$ cat config.mk
export PLATFORM = asap7
export DESIGN_NAME = vram_display_pipe
export DESIGN_NICKNAME = d
export VERILOG_FILES = /design/src/rtl/vram_display_pkg.sv /design/src/rtl/vram_coord_forecast.sv /design/src/rtl/vram_display_pipe.sv
export SDC_FILE = /design/constraint.sdc
export NUM_CORES = 1
export LEC_CHECK = 0
export ABC_AREA = 1
export BUFFER_PORTS_ARGS = -buffer_cell BUFx2_ASAP7_75t_R
export CORE_ASPECT_RATIO = 0.9
export CORE_MARGIN = 1
export CORE_UTILIZATION = 57
export CORNER = WC
export DETAILED_ROUTE_END_ITERATION = 7
export GPL_TIMING_DRIVEN = 0
export PLACE_DENSITY = 0.87
export SETUP_SLACK_MARGIN = 40.0
export SYNTH_ARGS = -nofsm -noshare
export SYNTH_HDL_FRONTEND = slang
export SYNTH_HIERARCHICAL = 1
export SYNTH_MINIMUM_KEEP_SIZE = 0
export SYNTH_SLANG_ARGS = --single-unit
$ cat constraint.sdc
# times in ps, capacitances in fF
create_clock -name clk -period 1748 [get_ports clk]
set_input_delay 262.2 -clock clk [delete_from_list [all_inputs] [get_ports clk]]
set_output_delay 262.2 -clock clk [all_outputs]
set_load 2 [all_outputs]
$ cat src/rtl/vram_display_pkg.sv
// Shared types and helpers for the VRAM scan-out pipeline.
package vram_display_pkg;

    localparam int unsigned PIX_W   = 30;
    localparam int unsigned VRAM_DW = 36;
    localparam int unsigned VRAM_AW = 19;
    localparam int unsigned COORD_W = 12;
    localparam int unsigned SUB_W   = VRAM_DW / 2;

    // Per-clock tag travelling alongside an outstanding VRAM read.
    typedef struct packed {
        logic in_win;
        logic sub_sel;
        logic first;
    } pipe_stage_t;

    // Widen a 6-bit channel to 10 bits by replicating its top bits into the LSBs.
    function automatic logic [9:0] expand6(input logic [5:0] c);
        return {c, c[5:2]};
    endfunction

endpackage

$ cat src/rtl/vram_coord_forecast.sv
// Forecasts raw counters LOOKAHEAD clocks ahead and maps them into signed window coordinates.
module vram_coord_forecast
    import vram_display_pkg::*;
#(
    parameter int unsigned LOOKAHEAD = 4,
    parameter int unsigned H_TOTAL   = 1344,
    parameter int unsigned V_TOTAL   = 806,
    parameter int unsigned XOFFSET   = 0,
    parameter int unsigned YOFFSET   = 0,
    parameter int unsigned H_ACTIVE  = 640,
    parameter int unsigned V_ACTIVE  = 480
) (
    input  logic [10:0]                hcount,
    input  logic [9:0]                 vcount,
    output logic signed [COORD_W-1:0]  fx_c,
    output logic signed [COORD_W-1:0]  fy_c,
    output logic                       in_win_c
);

    logic [COORD_W-1:0] h_sum;
    logic [COORD_W-1:0] hf;
    logic [COORD_W-1:0] vf;

    assign h_sum = COORD_W'(hcount) + COORD_W'(LOOKAHEAD);

    // Wrap the horizontal forecast into the next line, and the line into the next frame.
    always_comb begin
        hf = h_sum;
        vf = COORD_W'(vcount);
        if (h_sum >= COORD_W'(H_TOTAL)) begin
            hf = h_sum - COORD_W'(H_TOTAL);
            vf = COORD_W'(vcount) + COORD_W'(1);
            if (vf >= COORD_W'(V_TOTAL)) begin
                vf = '0;
            end
        end
    end

    assign fx_c = $signed(hf - COORD_W'(XOFFSET));
    assign fy_c = $signed(vf - COORD_W'(YOFFSET));

    // Negative coordinates are outside; no modular aliasing onto the far edge.
    assign in_win_c = !fx_c[COORD_W-1] && !fy_c[COORD_W-1] &&
                      ($unsigned(fx_c) < COORD_W'(H_ACTIVE)) &&
                      ($unsigned(fy_c) < COORD_W'(V_ACTIVE));

endmodule

$ cat src/rtl/vram_display_pipe.sv
// VRAM scan-out: forecast, read issue, realignment, unpack, upscale, border fill.
// Optional test-pattern generator enabled by defining VRAM_DISPLAY_PIPE_TPG_EN.
module vram_display_pipe
    import vram_display_pkg::*;
#(
    parameter int unsigned XOFFSET      = 0,
    parameter int unsigned YOFFSET      = 0,
    parameter int unsigned H_ACTIVE     = 640,
    parameter int unsigned V_ACTIVE     = 480,
    parameter int unsigned H_TOTAL      = 1344,
    parameter int unsigned V_TOTAL      = 806,
    parameter int unsigned RD_LATENCY   = 2,
    parameter int unsigned PIX_PER_WORD = 1,
    parameter int unsigned SCALE_SHIFT  = 0,
    parameter int unsigned X_ADDR_BITS  = 10,
    parameter logic [PIX_W-1:0] BORDER_COLOR = 30'h0808_0200
) (
    input  logic                clk,
    input  logic                reset,
    input  logic [10:0]         hcount,
    input  logic [9:0]          vcount,
    output logic [VRAM_AW-1:0]  vram_addr,
    input  logic [VRAM_DW-1:0]  vram_read_data,
`ifdef VRAM_DISPLAY_PIPE_TPG_EN
    input  logic                tpg_on,
`endif
    output logic [PIX_W-1:0]    vr_pixel,
    output logic                pix_in_window,
    output logic                frame_start
);

    localparam int unsigned LOOKAHEAD = RD_LATENCY + 2;
    localparam int unsigned DEPTH     = LOOKAHEAD - 1;

    // Reject unsupported configurations at elaboration.
    if (!(PIX_PER_WORD == 1 || PIX_PER_WORD == 2)) begin : g_bad_ppw
        $error("vram_display_pipe: PIX_PER_WORD must be 1 or 2");
    end
    if (RD_LATENCY < 1 || RD_LATENCY > 4) begin : g_bad_lat
        $error("vram_display_pipe: RD_LATENCY must be 1..4");
    end
    if (SCALE_SHIFT > 2) begin : g_bad_scale
        $error("vram_display_pipe: SCALE_SHIFT must be 0..2");
    end

    logic signed [COORD_W-1:0] fx;
    logic signed [COORD_W-1:0] fy;
    logic                      in_win_c;
    logic [COORD_W-1:0]        sx;
    logic [COORD_W-1:0]        sy;
    logic [COORD_W-1:0]        word_col;
    logic [VRAM_AW-1:0]        addr_next;
    pipe_stage_t               stage_in;
    pipe_stage_t               pipe [DEPTH];
    pipe_stage_t               tail;
    logic [SUB_W-1:0]          half;
    logic [PIX_W-1:0]          pix_vram;
    logic [PIX_W-1:0]          pix_c;

    vram_coord_forecast #(
        .LOOKAHEAD (LOOKAHEAD),
        .H_TOTAL   (H_TOTAL),
        .V_TOTAL   (V_TOTAL),
        .XOFFSET   (XOFFSET),
        .YOFFSET   (YOFFSET),
        .H_ACTIVE  (H_ACTIVE),
        .V_ACTIVE  (V_ACTIVE)
    ) u_forecast (
        .hcount   (hcount),
        .vcount   (vcount),
        .fx_c     (fx),
        .fy_c     (fy),
        .in_win_c (in_win_c)
    );

    // Upscaling divides window coordinates down to source pixels, then to word columns.
    assign sx        = $unsigned(fx) >> SCALE_SHIFT;
    assign sy        = $unsigned(fy) >> SCALE_SHIFT;
    assign word_col  = (PIX_PER_WORD == 2) ? (sx >> 1) : sx;
    assign addr_next = (VRAM_AW'(sy) << X_ADDR_BITS) | VRAM_AW'(word_col);

    assign stage_in = '{
        in_win:  in_win_c,
        sub_sel: (PIX_PER_WORD == 2) ? sx[0] : 1'b0,
        first:   (fx == '0) && (fy == '0)
    };

    // Issue a read only for in-window forecasts; otherwise hold the last address.
    always_ff @(posedge clk or posedge reset) begin
        if (reset) begin
            vram_addr <= '0;
        end else if (in_win_c) begin
            vram_addr <= addr_next;
        end
    end

    // Tag shift register matching the address-to-data latency.
    always_ff @(posedge clk or posedge reset) begin
        if (reset) begin
            pipe <= '{default: '0};
        end else begin
            pipe[0] <= stage_in;
            for (int unsigned i = 1; i < DEPTH; i++) begin
                pipe[i] <= pipe[i-1];
            end
        end
    end

    assign tail = pipe[DEPTH-1];

    // Pick the pixel out of the returned word.
    always_comb begin
        half = tail.sub_sel ? vram_read_data[VRAM_DW-1:SUB_W] : vram_read_data[SUB_W-1:0];
        if (PIX_PER_WORD == 1) begin
            pix_vram = vram_read_data[PIX_W-1:0];
        end else begin
            pix_vram = {expand6(half[17:12]), expand6(half[11:6]), expand6(half[5:0])};
        end
    end

`ifdef VRAM_DISPLAY_PIPE_TPG_EN
    localparam int unsigned BAR_W = H_ACTIVE / 8;

    logic [2:0] bar_c;
    logic [2:0] bar_pipe [DEPTH];
    logic [2:0] bar;

    assign bar_c = 3'($unsigned(fx) / COORD_W'(BAR_W));
    assign bar   = bar_pipe[DEPTH-1];

    // Bar index rides alongside the read so it lines up with the output pixel.
    always_ff @(posedge clk or posedge reset) begin
        if (reset) begin
            bar_pipe <= '{default: '0};
        end else begin
            bar_pipe[0] <= bar_c;
            for (int unsigned i = 1; i < DEPTH; i++) begin
                bar_pipe[i] <= bar_pipe[i-1];
            end
        end
    end

    assign pix_c = tpg_on ? {{10{bar[2]}}, {10{bar[1]}}, {10{bar[0]}}} : pix_vram;
`else
    assign pix_c = pix_vram;
`endif

    // Registered pixel, window flag and frame marker.
    always_ff @(posedge clk or posedge reset) begin
        if (reset) begin
            vr_pixel      <= BORDER_COLOR;
            pix_in_window <= 1'b0;
            frame_start   <= 1'b0;
        end else begin
            vr_pixel      <= tail.in_win ? pix_c : BORDER_COLOR;
            pix_in_window <= tail.in_win;
            frame_start   <= tail.first;
        end
    end

endmodule

* Word level (Yosys, flattened, before mapping)
Index checks and enable logic that the tools add are counted.
** Storage, ports and cells
- Output and inout port bits :: 51
- Register bits :: 57
- Logic and storage cells :: 30
- Bits of input ports :: 59
** Operators by class
- $lt $le $gt $ge :: 4
- Reduce and logical (&&, ||, !) cells :: 8
- Mux-type cells :: 4
- Bitwise logic cells :: 1
- Add/sub/neg operators :: 3
** Operators by type and width (number)
- $mux W12 :: 3
- $mux W30 :: 1
- $logic_not A12 Y1 :: 2
- $or A19 B12 Y19 :: 1
- $add A11 B3 Y12 const B :: 1
- $ge A12 B10 Y1 const B :: 1
- $ge A12 B11 Y1 const B :: 1
- $lt A12 B10 Y1 const B :: 1
- $lt A12 B9 Y1 const B :: 1
- $sub A12 B11 Y12 const B :: 1
- $add A10 B1 Y11 const B :: 1
- $logic_and A1 B1 Y1 :: 4
- $logic_not A1 Y1 :: 2

* Logic depth before layout (Yosys ltp)
Gate-level depths: netlist (run 1).
- Depth in word-level cells :: 8
- Mapped depth :: 17
- Gate-level depth less buffers :: 17

* By module
Netlist (run 1), hierarchy kept.
** Modules (own cells, without submodules)
- vram_display_pipe :: times used 1, area an instance 33.432 µm², seq. area each 21.608 µm², cells each 213
- vram_coord_forecast :: times used 1, area an instance 13.764 µm², seq. area each 0.000 µm², cells each 141

* Least setup slack after synthesis (run 1)
No wires, ideal clock.
- Path type :: input port to flip-flop
- From :: input port hcount[2]
- To :: register vram_addr[2]
- Arrival :: 721.8 ps
- Cell stages on the path :: 13
- Required time :: 1714.1 ps
- Path slack :: 992.3 ps
- Path buffers :: 3
- Setup time :: 33.9 ps
- Cells stage by stage :: NAND2x2 -> NOR2x2 -> AO21x1 -> INVx1 -> AOI21x1 -> BUFx6f -> AO21x1 -> AOI21x1 -> OAI21x1 -> NOR2x1 -> BUFx12f -> BUFx3 -> AO21x2
** On the way
- Word-level cells in the longest chain between the ends :: 7
- Elaborated cells between the ends (all ways) :: 13
- Those cells by class :: add/sub (2); order compare (3); mux (2); bitwise (1); reduce/logical (5)
** Ends and longest elaborated chain
- from (decl) :: RTL line vram_display_pipe.sv:20 : input logic [10:0] hcount,
- $add A11 B3 Y12 * :: RTL line vram_coord_forecast.sv:24 : assign h_sum = COORD_W'(hcount) + COORD_W'(LOOKAHEAD);
- parallel branches: the longest is 5 deep, another holds $sub A12 B11 Y12
- $logic_and A1 B1 Y1 * :: RTL line vram_coord_forecast.sv:44 : ($unsigned(fx_c) < COORD_W'(H_ACTIVE)) &&
- named net in_win_c :: RTL line vram_display_pipe.sv:48 : logic in_win_c;
- to (signal assigned) :: RTL line vram_display_pipe.sv:93 : vram_addr <= addr_next;
- to (decl) :: RTL line vram_display_pipe.sv:22 : output logic [VRAM_AW-1:0] vram_addr,
Mark *: on every way through the listed nets, which the timed path passes.
A chain may end at the register's enable or synchronous reset.

* Worst setup path after layout (run 1)
- From :: input port hcount[2]
- To :: register vram_addr[8]
Same word-level chain as after synthesis.

==> results of run 1 <==
## flip-flops by register name, indices dropped and copies added (netlist names)
register / flops
vr_pixel: 30
pipe: 6
vram_addr: 19
frame_start: 1
pix_in_window: 1
## routing by layer
metal	track usage	part of all wire
M2	0.177	0.32
M3	0.185	0.50
M4	0.0267	0.12
M5	0.0396	0.062
M6	0	0
M7	0	0
## per-stage QoR
step | worst slack [ps] | hold slack, ps | utilization | power [mW]
after floorplan | 992 | 67.2 | - | 0.0479
after global placement | 917 | 67.5 | 0.736 | 0.0552
after detailed placement | 911 | 67.9 | 0.741 | 0.0559
after CTS | 1005 | 59.6 | 0.763 | 0.0795
after global routing | 988 | 61.8 | 0.763 | 0.0819
final | 1006 | 59.7 | 0.763 | 0.0790
## logic make-up (layout without fill, tap and decap cells)
logic type | count (synthesis) | after routing | share of synthesized area
buffers and inverters | 98 | 216 | 0.116
flip-flops | 57 | 57 | 0.458
AO/OA/AOI/OAI | 52 | 52 | 0.122
other | 2 | 60 | 0.00185
XOR/XNOR | 9 | 9 | 0.0306
AND/OR/NAND/NOR | 136 | 136 | 0.272
## where the power goes
group | internal, mW | total (mW) | leakage, nW | switching, mW
Combinational | 0.0120 | 0.0257 | 437 | 0.0132
Sequential | 0.0271 | 0.0293 | 124 | 0.00205
Clock | 0.0131 | 0.0240 | 30.6 | 0.0109
## synth_stat cells, drive strengths merged
master     instances
OA21               1
NAND3              5
OA211              1
OR2                4
TIEHI              1
NOR3               2
BUF               14
DFFASRHQN         57
NAND2             28
AND3               6
NOR2              52
TIELO              1
AO21              23
INV               84
OAI21             14
XOR2               8
XNOR2              1
AO31               2
AND2              39
AOI21             11
## area by class of cell
| class | instances | area [um^2] | share of cell area |
|---|---|---|---|
| clock inverters | 2 | 0.175 | 0.00287 |
| inverters | 84 | 3.76 | 0.0616 |
| tie cells | 60 | 2.62 | 0.0430 |
| repair buffers | 102 | 7.68 | 0.126 |
| well taps | 62 | 1.81 | 0.0296 |
| flip-flops and latches | 57 | 21.6 | 0.354 |
| plain buffers | 14 | 1.75 | 0.0287 |
| multi-input cells | 197 | 20.0 | 0.328 |
| clock buffers | 14 | 1.62 | 0.0265 |
## worst register-to-register path, delay by kind of cell (launching register included)
kind	cells	stage delay [ps]
DFF	1	116
buffers and inverters	2	96
and+or+nand+nor	1	36
## how the worst max path moves through the flow
stage	to	start	depth (start not counted)
6_report	vram_addr[8]	hcount[2]	14
5_1_grt	vram_addr[8]	hcount[2]	14
4_1_cts	vram_addr[8]	hcount[2]	14
3_5_place_dp	vram_addr[2]	hcount[2]	14
3_3_place_gp	vram_addr[4]	hcount[2]	14
2_1_floorplan	vram_addr[2]	hcount[2]	13
==> out/results.tsv, run 1 <==
stage	metric	value	unit
worst_setup_path	Critical Path Sink Type	flip-flop	
clock_tree	CTS tree	done	
power	leakage power	591	nW
worst_setup_path	Worst Setup Path Type	input port to flip-flop	
route	Routed Antenna Nets	0	
clock_tree	CTS clk-pin slew, worst paths	44	ps
worst_hold_path	WHS Endpoint	pipe[0]	
route	WL M3	410	um
timing	RSZ-0062 raised after global routing	no	
timing	# setup viols final	0	
layout	commonest non-fill, non-tap cells in the layout	116 x BUFx2, 79 x INVx1, 57 x DFFASRHQNx1, 57 x TIEHIx1, 49 x NOR2x1	
timing	Tightest Pin Transition	125	ps
clock_tree	worst skew pair latency	91	ps
floorplanning	DIE HEIGHT	10.6	um
global_route	first-pass GRT wire length	1410	um
route	DR DRC count	0	
floorplanning	Initial Utilization	0.590	
route	M4 Wirelength	95	um
layout	Design Area, Final	61.0	um^2
clock_tree	CTS resizes	0	
global_route	GR Overflow Total	0	
floorplanning	Ports	110	
clock_tree	CTS max path bufs	2	
layout	final non-filler cell total	592	
outcome	status	completed	
worst_setup_path	reg2reg start	pipe[2]	
worst_setup_path	Largest stage delay, worst path	52	ps
worst_hold_path	HP Start	pipe[3]	
worst_setup_path	Worst Reg-to-Reg Cells	3	
timing	final period utilization	0.424	
floorplanning	# rows	31	
global_route	GRT Total Usage	0.0876	
layout	# fillers	411	
worst_setup_path	Crit path arrival time	800	ps
worst_hold_path	type of the most critical hold path	flip-flop to flip-flop	
clock_tree	# hold bufs at CTS	0	
synth	Post-Syn Area	47.2	um^2
route	final wirelength	826	um
layout	area grow syn2layout	29.3	%
layout	commonest non-fill, non-tap cell in the layout	BUFx2	
timing	max-slew violation count	0	
worst_setup_path	FF-to-FF setup slack	1473	ps
placed_design	Placer Congestion	0.522	
clock_tree	CTS Buf Count	9	
synth	Mapped Cells	354	
worst_setup_path	worst-path fanout max	10	
synth	Synthesis Warnings	33	
clock_tree	H-tree Lvls	3	
synth	Yosys top cell area share	0.458	
power	PwrDens	1290	mW/mm^2
layout	number of diodes	0	
worst_hold_path	hold depth	1	
worst_setup_path	Top Family by Delay on Critical Path	compound AO/OA/AOI/OAI gates	
placed_design	placed cell area	59.3	um^2
timing	TNS Setup	0	ps
route	DRT Pass-1 Iters	4	
worst_setup_path	worst-path cell chain	BUFx2, NAND2x2, NOR2x2, AO21x1, INVx1, AOI21x1, BUFx6f, AO21x1, AOI21x1, OAI21x1, NOR2x1, BUFx12f, BUFx3, AO21x2	
route	DR vias/cell	5.39	
worst_setup_path	CP required	1806	ps
worst_setup_path	CP Launch Type	input port	
route	routed vias	3189	
timing	Final Hold Viols	0	
synth	Synth area leader	DFFASRHQNx1	
timing	min Tclk post-route	742	ps
synth	synth unique cells	29	
global_route	vias in the first global route	3204	
floorplanning	Core ar.	80.0	um^2
route	M2 wire length	268	um
power	Peak VDD IR	482	uV
floorplanning	die area	123	um^2
worst_setup_path	CP Buf/Inv Count	5	
job	Max Cap Viol	0	
timing	Slew HR	0.611	
synth	Seq/Total Area, Yosys	0.458	
worst_setup_path	slowest CP cell	AO21x1	
placed_design	port bufs	101	
clock_tree	clock root buffer	BUFx2	
route	DRT iter0 DRCs	49	
synth	post-synthesis register bit count	57	
placed_design	placed cell count	576	
layout	Layout Nets	584	
global_route	pin count of the biggest net entering global routing	33	
synth	Synth area leaders	DFFASRHQNx1 46%, NOR2x1 9.1%, INVx1 7.4%, AND2x2 7.0%, NAND2x1 4.6%	
synth	Avg Cell Area, Syn	0.133	um^2
floorplanning	Die W	11.6	um
timing	Fmax	1.35	GHz
route	Avg WL per Cell	1.40	um
timing	Setup Skew	7.99	ps
layout	share of layout cells above drive strength 1	0.394	
placed_design	dpl hpwl	716	um
clock_tree	setup bufs post-CTS	0	
clock_tree	CTS Sinks	57	
worst_setup_path	reg2reg end	vr_pixel[17]	
(Power assumes the default switching activity.)
==> run 2, diff against run 1 <==
Settings changed: ABC_AREA 1 to 0, CORE_UTILIZATION 57 to 47, PLACE_DENSITY 0.87 to 0.78.
Clock period 1748 ps to 620 ps, I/O delays scaled along.
==> run 2 against run 1 <==
Critical path depth down 2. Non-clock buffer count up 3. Register-to-register slack worse by 1200 ps. Synthesized area down 9.0%. Critical path type unchanged. Clock skew about the same. Routed wire length down 3.0%. Clock power rose to 2.5 times the previous value. Via count down 5.5%.
==> out/results.tsv, run 2 <==
stage	metric	value	unit	change
synth	Synth area leaders	DFFASRHQNx1 50%, INVx1 7.2%, AND2x2 6.9%, OA21x2 6.2%, NAND2x1 4.5%		
power	Int Power	0.139	mW	+170%
floorplanning	Ports	110		unchanged
worst_setup_path	FF-to-FF setup slack	314	ps	-1159 ps
floorplanning	Initial Utilization	0.480		-0.110
floorplanning	Die W	12.1	um	+4.2%
timing	Setup Skew	7.98	ps	-0.0131 ps
timing	WHS	23.5	ps	-36.2 ps
layout	Largest Register	vr_pixel		
worst_setup_path	Critical Path Sink Type	flip-flop		
global_route	grt M4 use	0.0254		-0.00135
job	Max Cap Viol	0		unchanged
layout	share of layout cells above drive strength 1	0.442		+0.0476
route	DR DRC count	0		unchanged
power	leakage power	541	nW	-8.5%
synth	Yosys top cell area share	0.503		+0.0452
synth	Synthesis Warnings	33		unchanged
placed_design	Placer Congestion	0.519		-0.56%
placed_design	Setup WS pre-CTS	29.6	ps	-881 ps
layout	area grow syn2layout	31.6	%	
route	routed vias	3015		-5.5%
clock_tree	CTS Buf Count	9		unchanged
synth	Post-Syn Area	43.0	um^2	-9.0%
route	DRT iter0 DRCs	40		-18%
power	Peak VDD IR	1630	uV	+240%
clock_tree	# hold bufs at CTS	0		unchanged
placed_design	dpl hpwl	675	um	-5.7%
clock_tree	CTS resizes	0		unchanged
clock_tree	worst skew pair latency	89	ps	-2 ps
global_route	GR Util M2	0.170		-0.00684
synth	Avg Cell Area, Syn	0.139	um^2	+4.3%
floorplanning	# rows	33		+6.5%
route	DR vias/cell	5.50		+2.1%
timing	Fmax	2.00	GHz	
route	Routed Antenna Nets	0		unchanged
floorplanning	Core ar.	89.5	um^2	+12%
global_route	GR Overflow Total	0		unchanged
timing	Final Hold Viols	0		unchanged
floorplanning	DIE HEIGHT	11.1	um	+4.1%
worst_setup_path	CP required	675	ps	-1132 ps
worst_setup_path	worst-path fanout max	10		unchanged
route	DRT Pass-1 Iters	3		-1
global_route	GRT M3 Usage	0.157		-0.0286
clock_tree	CTS clk-pin slew, worst paths	43	ps	about the same
layout	biggest registers after layout	vr_pixel (30), vram_addr (19), pipe (6)		
layout	number of diodes	0		unchanged
timing	Tightest Pin Transition	129	ps	+4.30 ps
route	final wirelength	801	um	-3.0%
synth	Seq/Total Area, Yosys	0.503		+0.0452
layout	commonest non-fill, non-tap cells in the layout	122 x BUFx2, 70 x INVx1, 57 x DFFASRHQNx1, 57 x TIEHIx1, 34 x AND2x2		
power	PwrDens	3590	mW/mm^2	+180%
worst_setup_path	reg2reg end	vr_pixel[13]		
global_route	vias in the first global route	3046		-4.9%
global_route	GRT Total Usage	0.0784		-0.00922
timing	RSZ-0062 raised after global routing	no		
synth	most common flop cell mapped by yosys	DFFASRHQNx1		
timing	final period utilization	0.808		
worst_setup_path	Worst Setup Path Type	input port to flip-flop		
timing	Slew HR	0.597		-0.0134
clock_tree	clock root buffer	BUFx2		
synth	Post-synth top cells	71 x INVx1, 57 x DFFASRHQNx1, 34 x AND2x2, 26 x OA21x2, 22 x NAND2x1		
timing	# setup viols final	0		unchanged
global_route	first-pass GRT wire length	1360	um	-3.6%
layout	post-layout util	0.632		-0.131
worst_setup_path	reg2reg start	pipe[2]		
synth	synth unique cells	35		+21%
synth	post-synthesis register bit count	57		unchanged
clock_tree	setup bufs post-CTS	0		unchanged
floorplanning	die area	134	um^2	+8.5%
route	Avg WL per Cell	1.46	um	+4.8%
placed_design	port bufs	99		-2.0%
global_route	layer with the highest usage	M2		
layout	max FFs per register	30		unchanged
worst_setup_path	Crit path arrival time	556	ps	-244 ps
synth	Post-synth ARST share	1.00		unchanged
power	Switch Pwr	0.0635	mW	+140%
layout	Layout Nets	537		-8.0%
timing	TNS Setup	0	ps	unchanged
timing	final worst slack	119	ps	-887 ps
clock_tree	CTS tree	done		
outcome	status	completed		
synth	Synth area leader	DFFASRHQNx1		
synth	most common cell in the synthesized netlist	INVx1		
global_route	pin count of the biggest net entering global routing	32		-3.0%
layout	commonest non-fill, non-tap cell in the layout	BUFx2		
power	Comb power frac	0.301		-0.025
clock_tree	CTS Sinks	57		unchanged
power	Seq pwr share	0.403		+0.033
synth	Mapped Cells	309		-13%
worst_hold_path	type of the most critical hold path	input port to async pin		
clock_tree	CTS max path bufs	2		unchanged
timing	max-slew violation count	0		unchanged
power	switching part of the total	0.312		-0.0192
power	Clock Power Share	0.296		-0.008
worst_setup_path	CP Launch Type	input port		
worst_setup_path	Worst Reg-to-Reg Cells	3		unchanged
clock_tree	H-tree Lvls	3		unchanged
timing	min Tclk post-route	501	ps	
-- run 2: layout make-up --
class                   instances  area (um^2)
plain buffers                  19         1.79
clock buffers                  14         1.49
clock inverters                 1       0.0729
fillers                       524         33.0
inverters                      72         3.19
multi-input cells             159         16.3
flip-flops and latches         57         21.6
well taps                      66         1.92
tie cells                      60         2.62
repair buffers                100         7.54
-- run 2: worst max-delay path, stage by stage --
cell and delay (ps):
BUFx2 32, AND4x1 52, BUFx6f 35, OA21x2 38
BUFx6f 32, AND3x1 40, OAI21x1 15, OA211x2 50
BUFx6f 30, INVx2 30, BUFx2 62, OA21x2 44
-- run 2: worst max-delay path by stage --
| stage | startpoint | endpoint | slack (ps) | cells past startpoint |
|---|---|---|---|---|
| 6_report | hcount[2] | vram_addr[9] | 119 | 12 |
| 5_1_grt | hcount[2] | vram_addr[12] | 105 | 11 |
| 4_1_cts | hcount[2] | vram_addr[9] | 120 | 11 |
| 3_5_place_dp | hcount[2] | vram_addr[16] | 30 | 11 |
| 3_3_place_gp | hcount[2] | vram_addr[14] | 28 | 11 |
| 2_1_floorplan | hcount[9] | pipe[6] | 70 | 10 |
-- run 2: logic make-up after synthesis --
logic type	count (synthesis)	synth area share
AND/OR/NAND/NOR	94	0.206
buffers and inverters	91	0.115
AO/OA/AOI/OAI	57	0.144
flip-flops	57	0.503
XOR/XNOR	8	0.0299
other	2	0.00204
-- run 2: power groups by stage --
| stage | logic (mW) | clock network (mW) | registers, mW |
|---|---|---|---|
| after floorplan | 0.0412 | 0 | 0.0835 |
| after global placement | 0.0602 | 0 | 0.0841 |
| after detailed placement | 0.0616 | 0 | 0.0841 |
| after CTS | 0.0618 | 0.0608 | 0.0821 |
| after global routing | 0.0648 | 0.0637 | 0.0827 |
| final | 0.0611 | 0.0601 | 0.0819 |
-- run 2: metrics by stage --
| stage | total power [mW] | area [um^2] | std cells |
|---|---|---|---|
| after floorplan | 0.125 | 45.5 | 367 |
| after global placement | 0.144 | 54.6 | 532 |
| after detailed placement | 0.146 | 55.0 | 533 |
| after CTS | 0.205 | 56.5 | 548 |
| after global routing | 0.211 | 56.5 | 548 |
| final | 0.203 | 56.5 | 548 |
-- run 2: layer usage --
| metal | part of all wire | routed length, um | vias to the layer above |
|---|---|---|---|
| M1 | - | - | 1234 |
| M2 | 0.34 | 270 | 1563 |
| M3 | 0.49 | 389 | 171 |
| M4 | 0.12 | 100 | 47 |
| M5 | 0.051 | 41 | 0 |
| M6 | 0 | 0 | 0 |
| M7 | 0 | 0 | - |
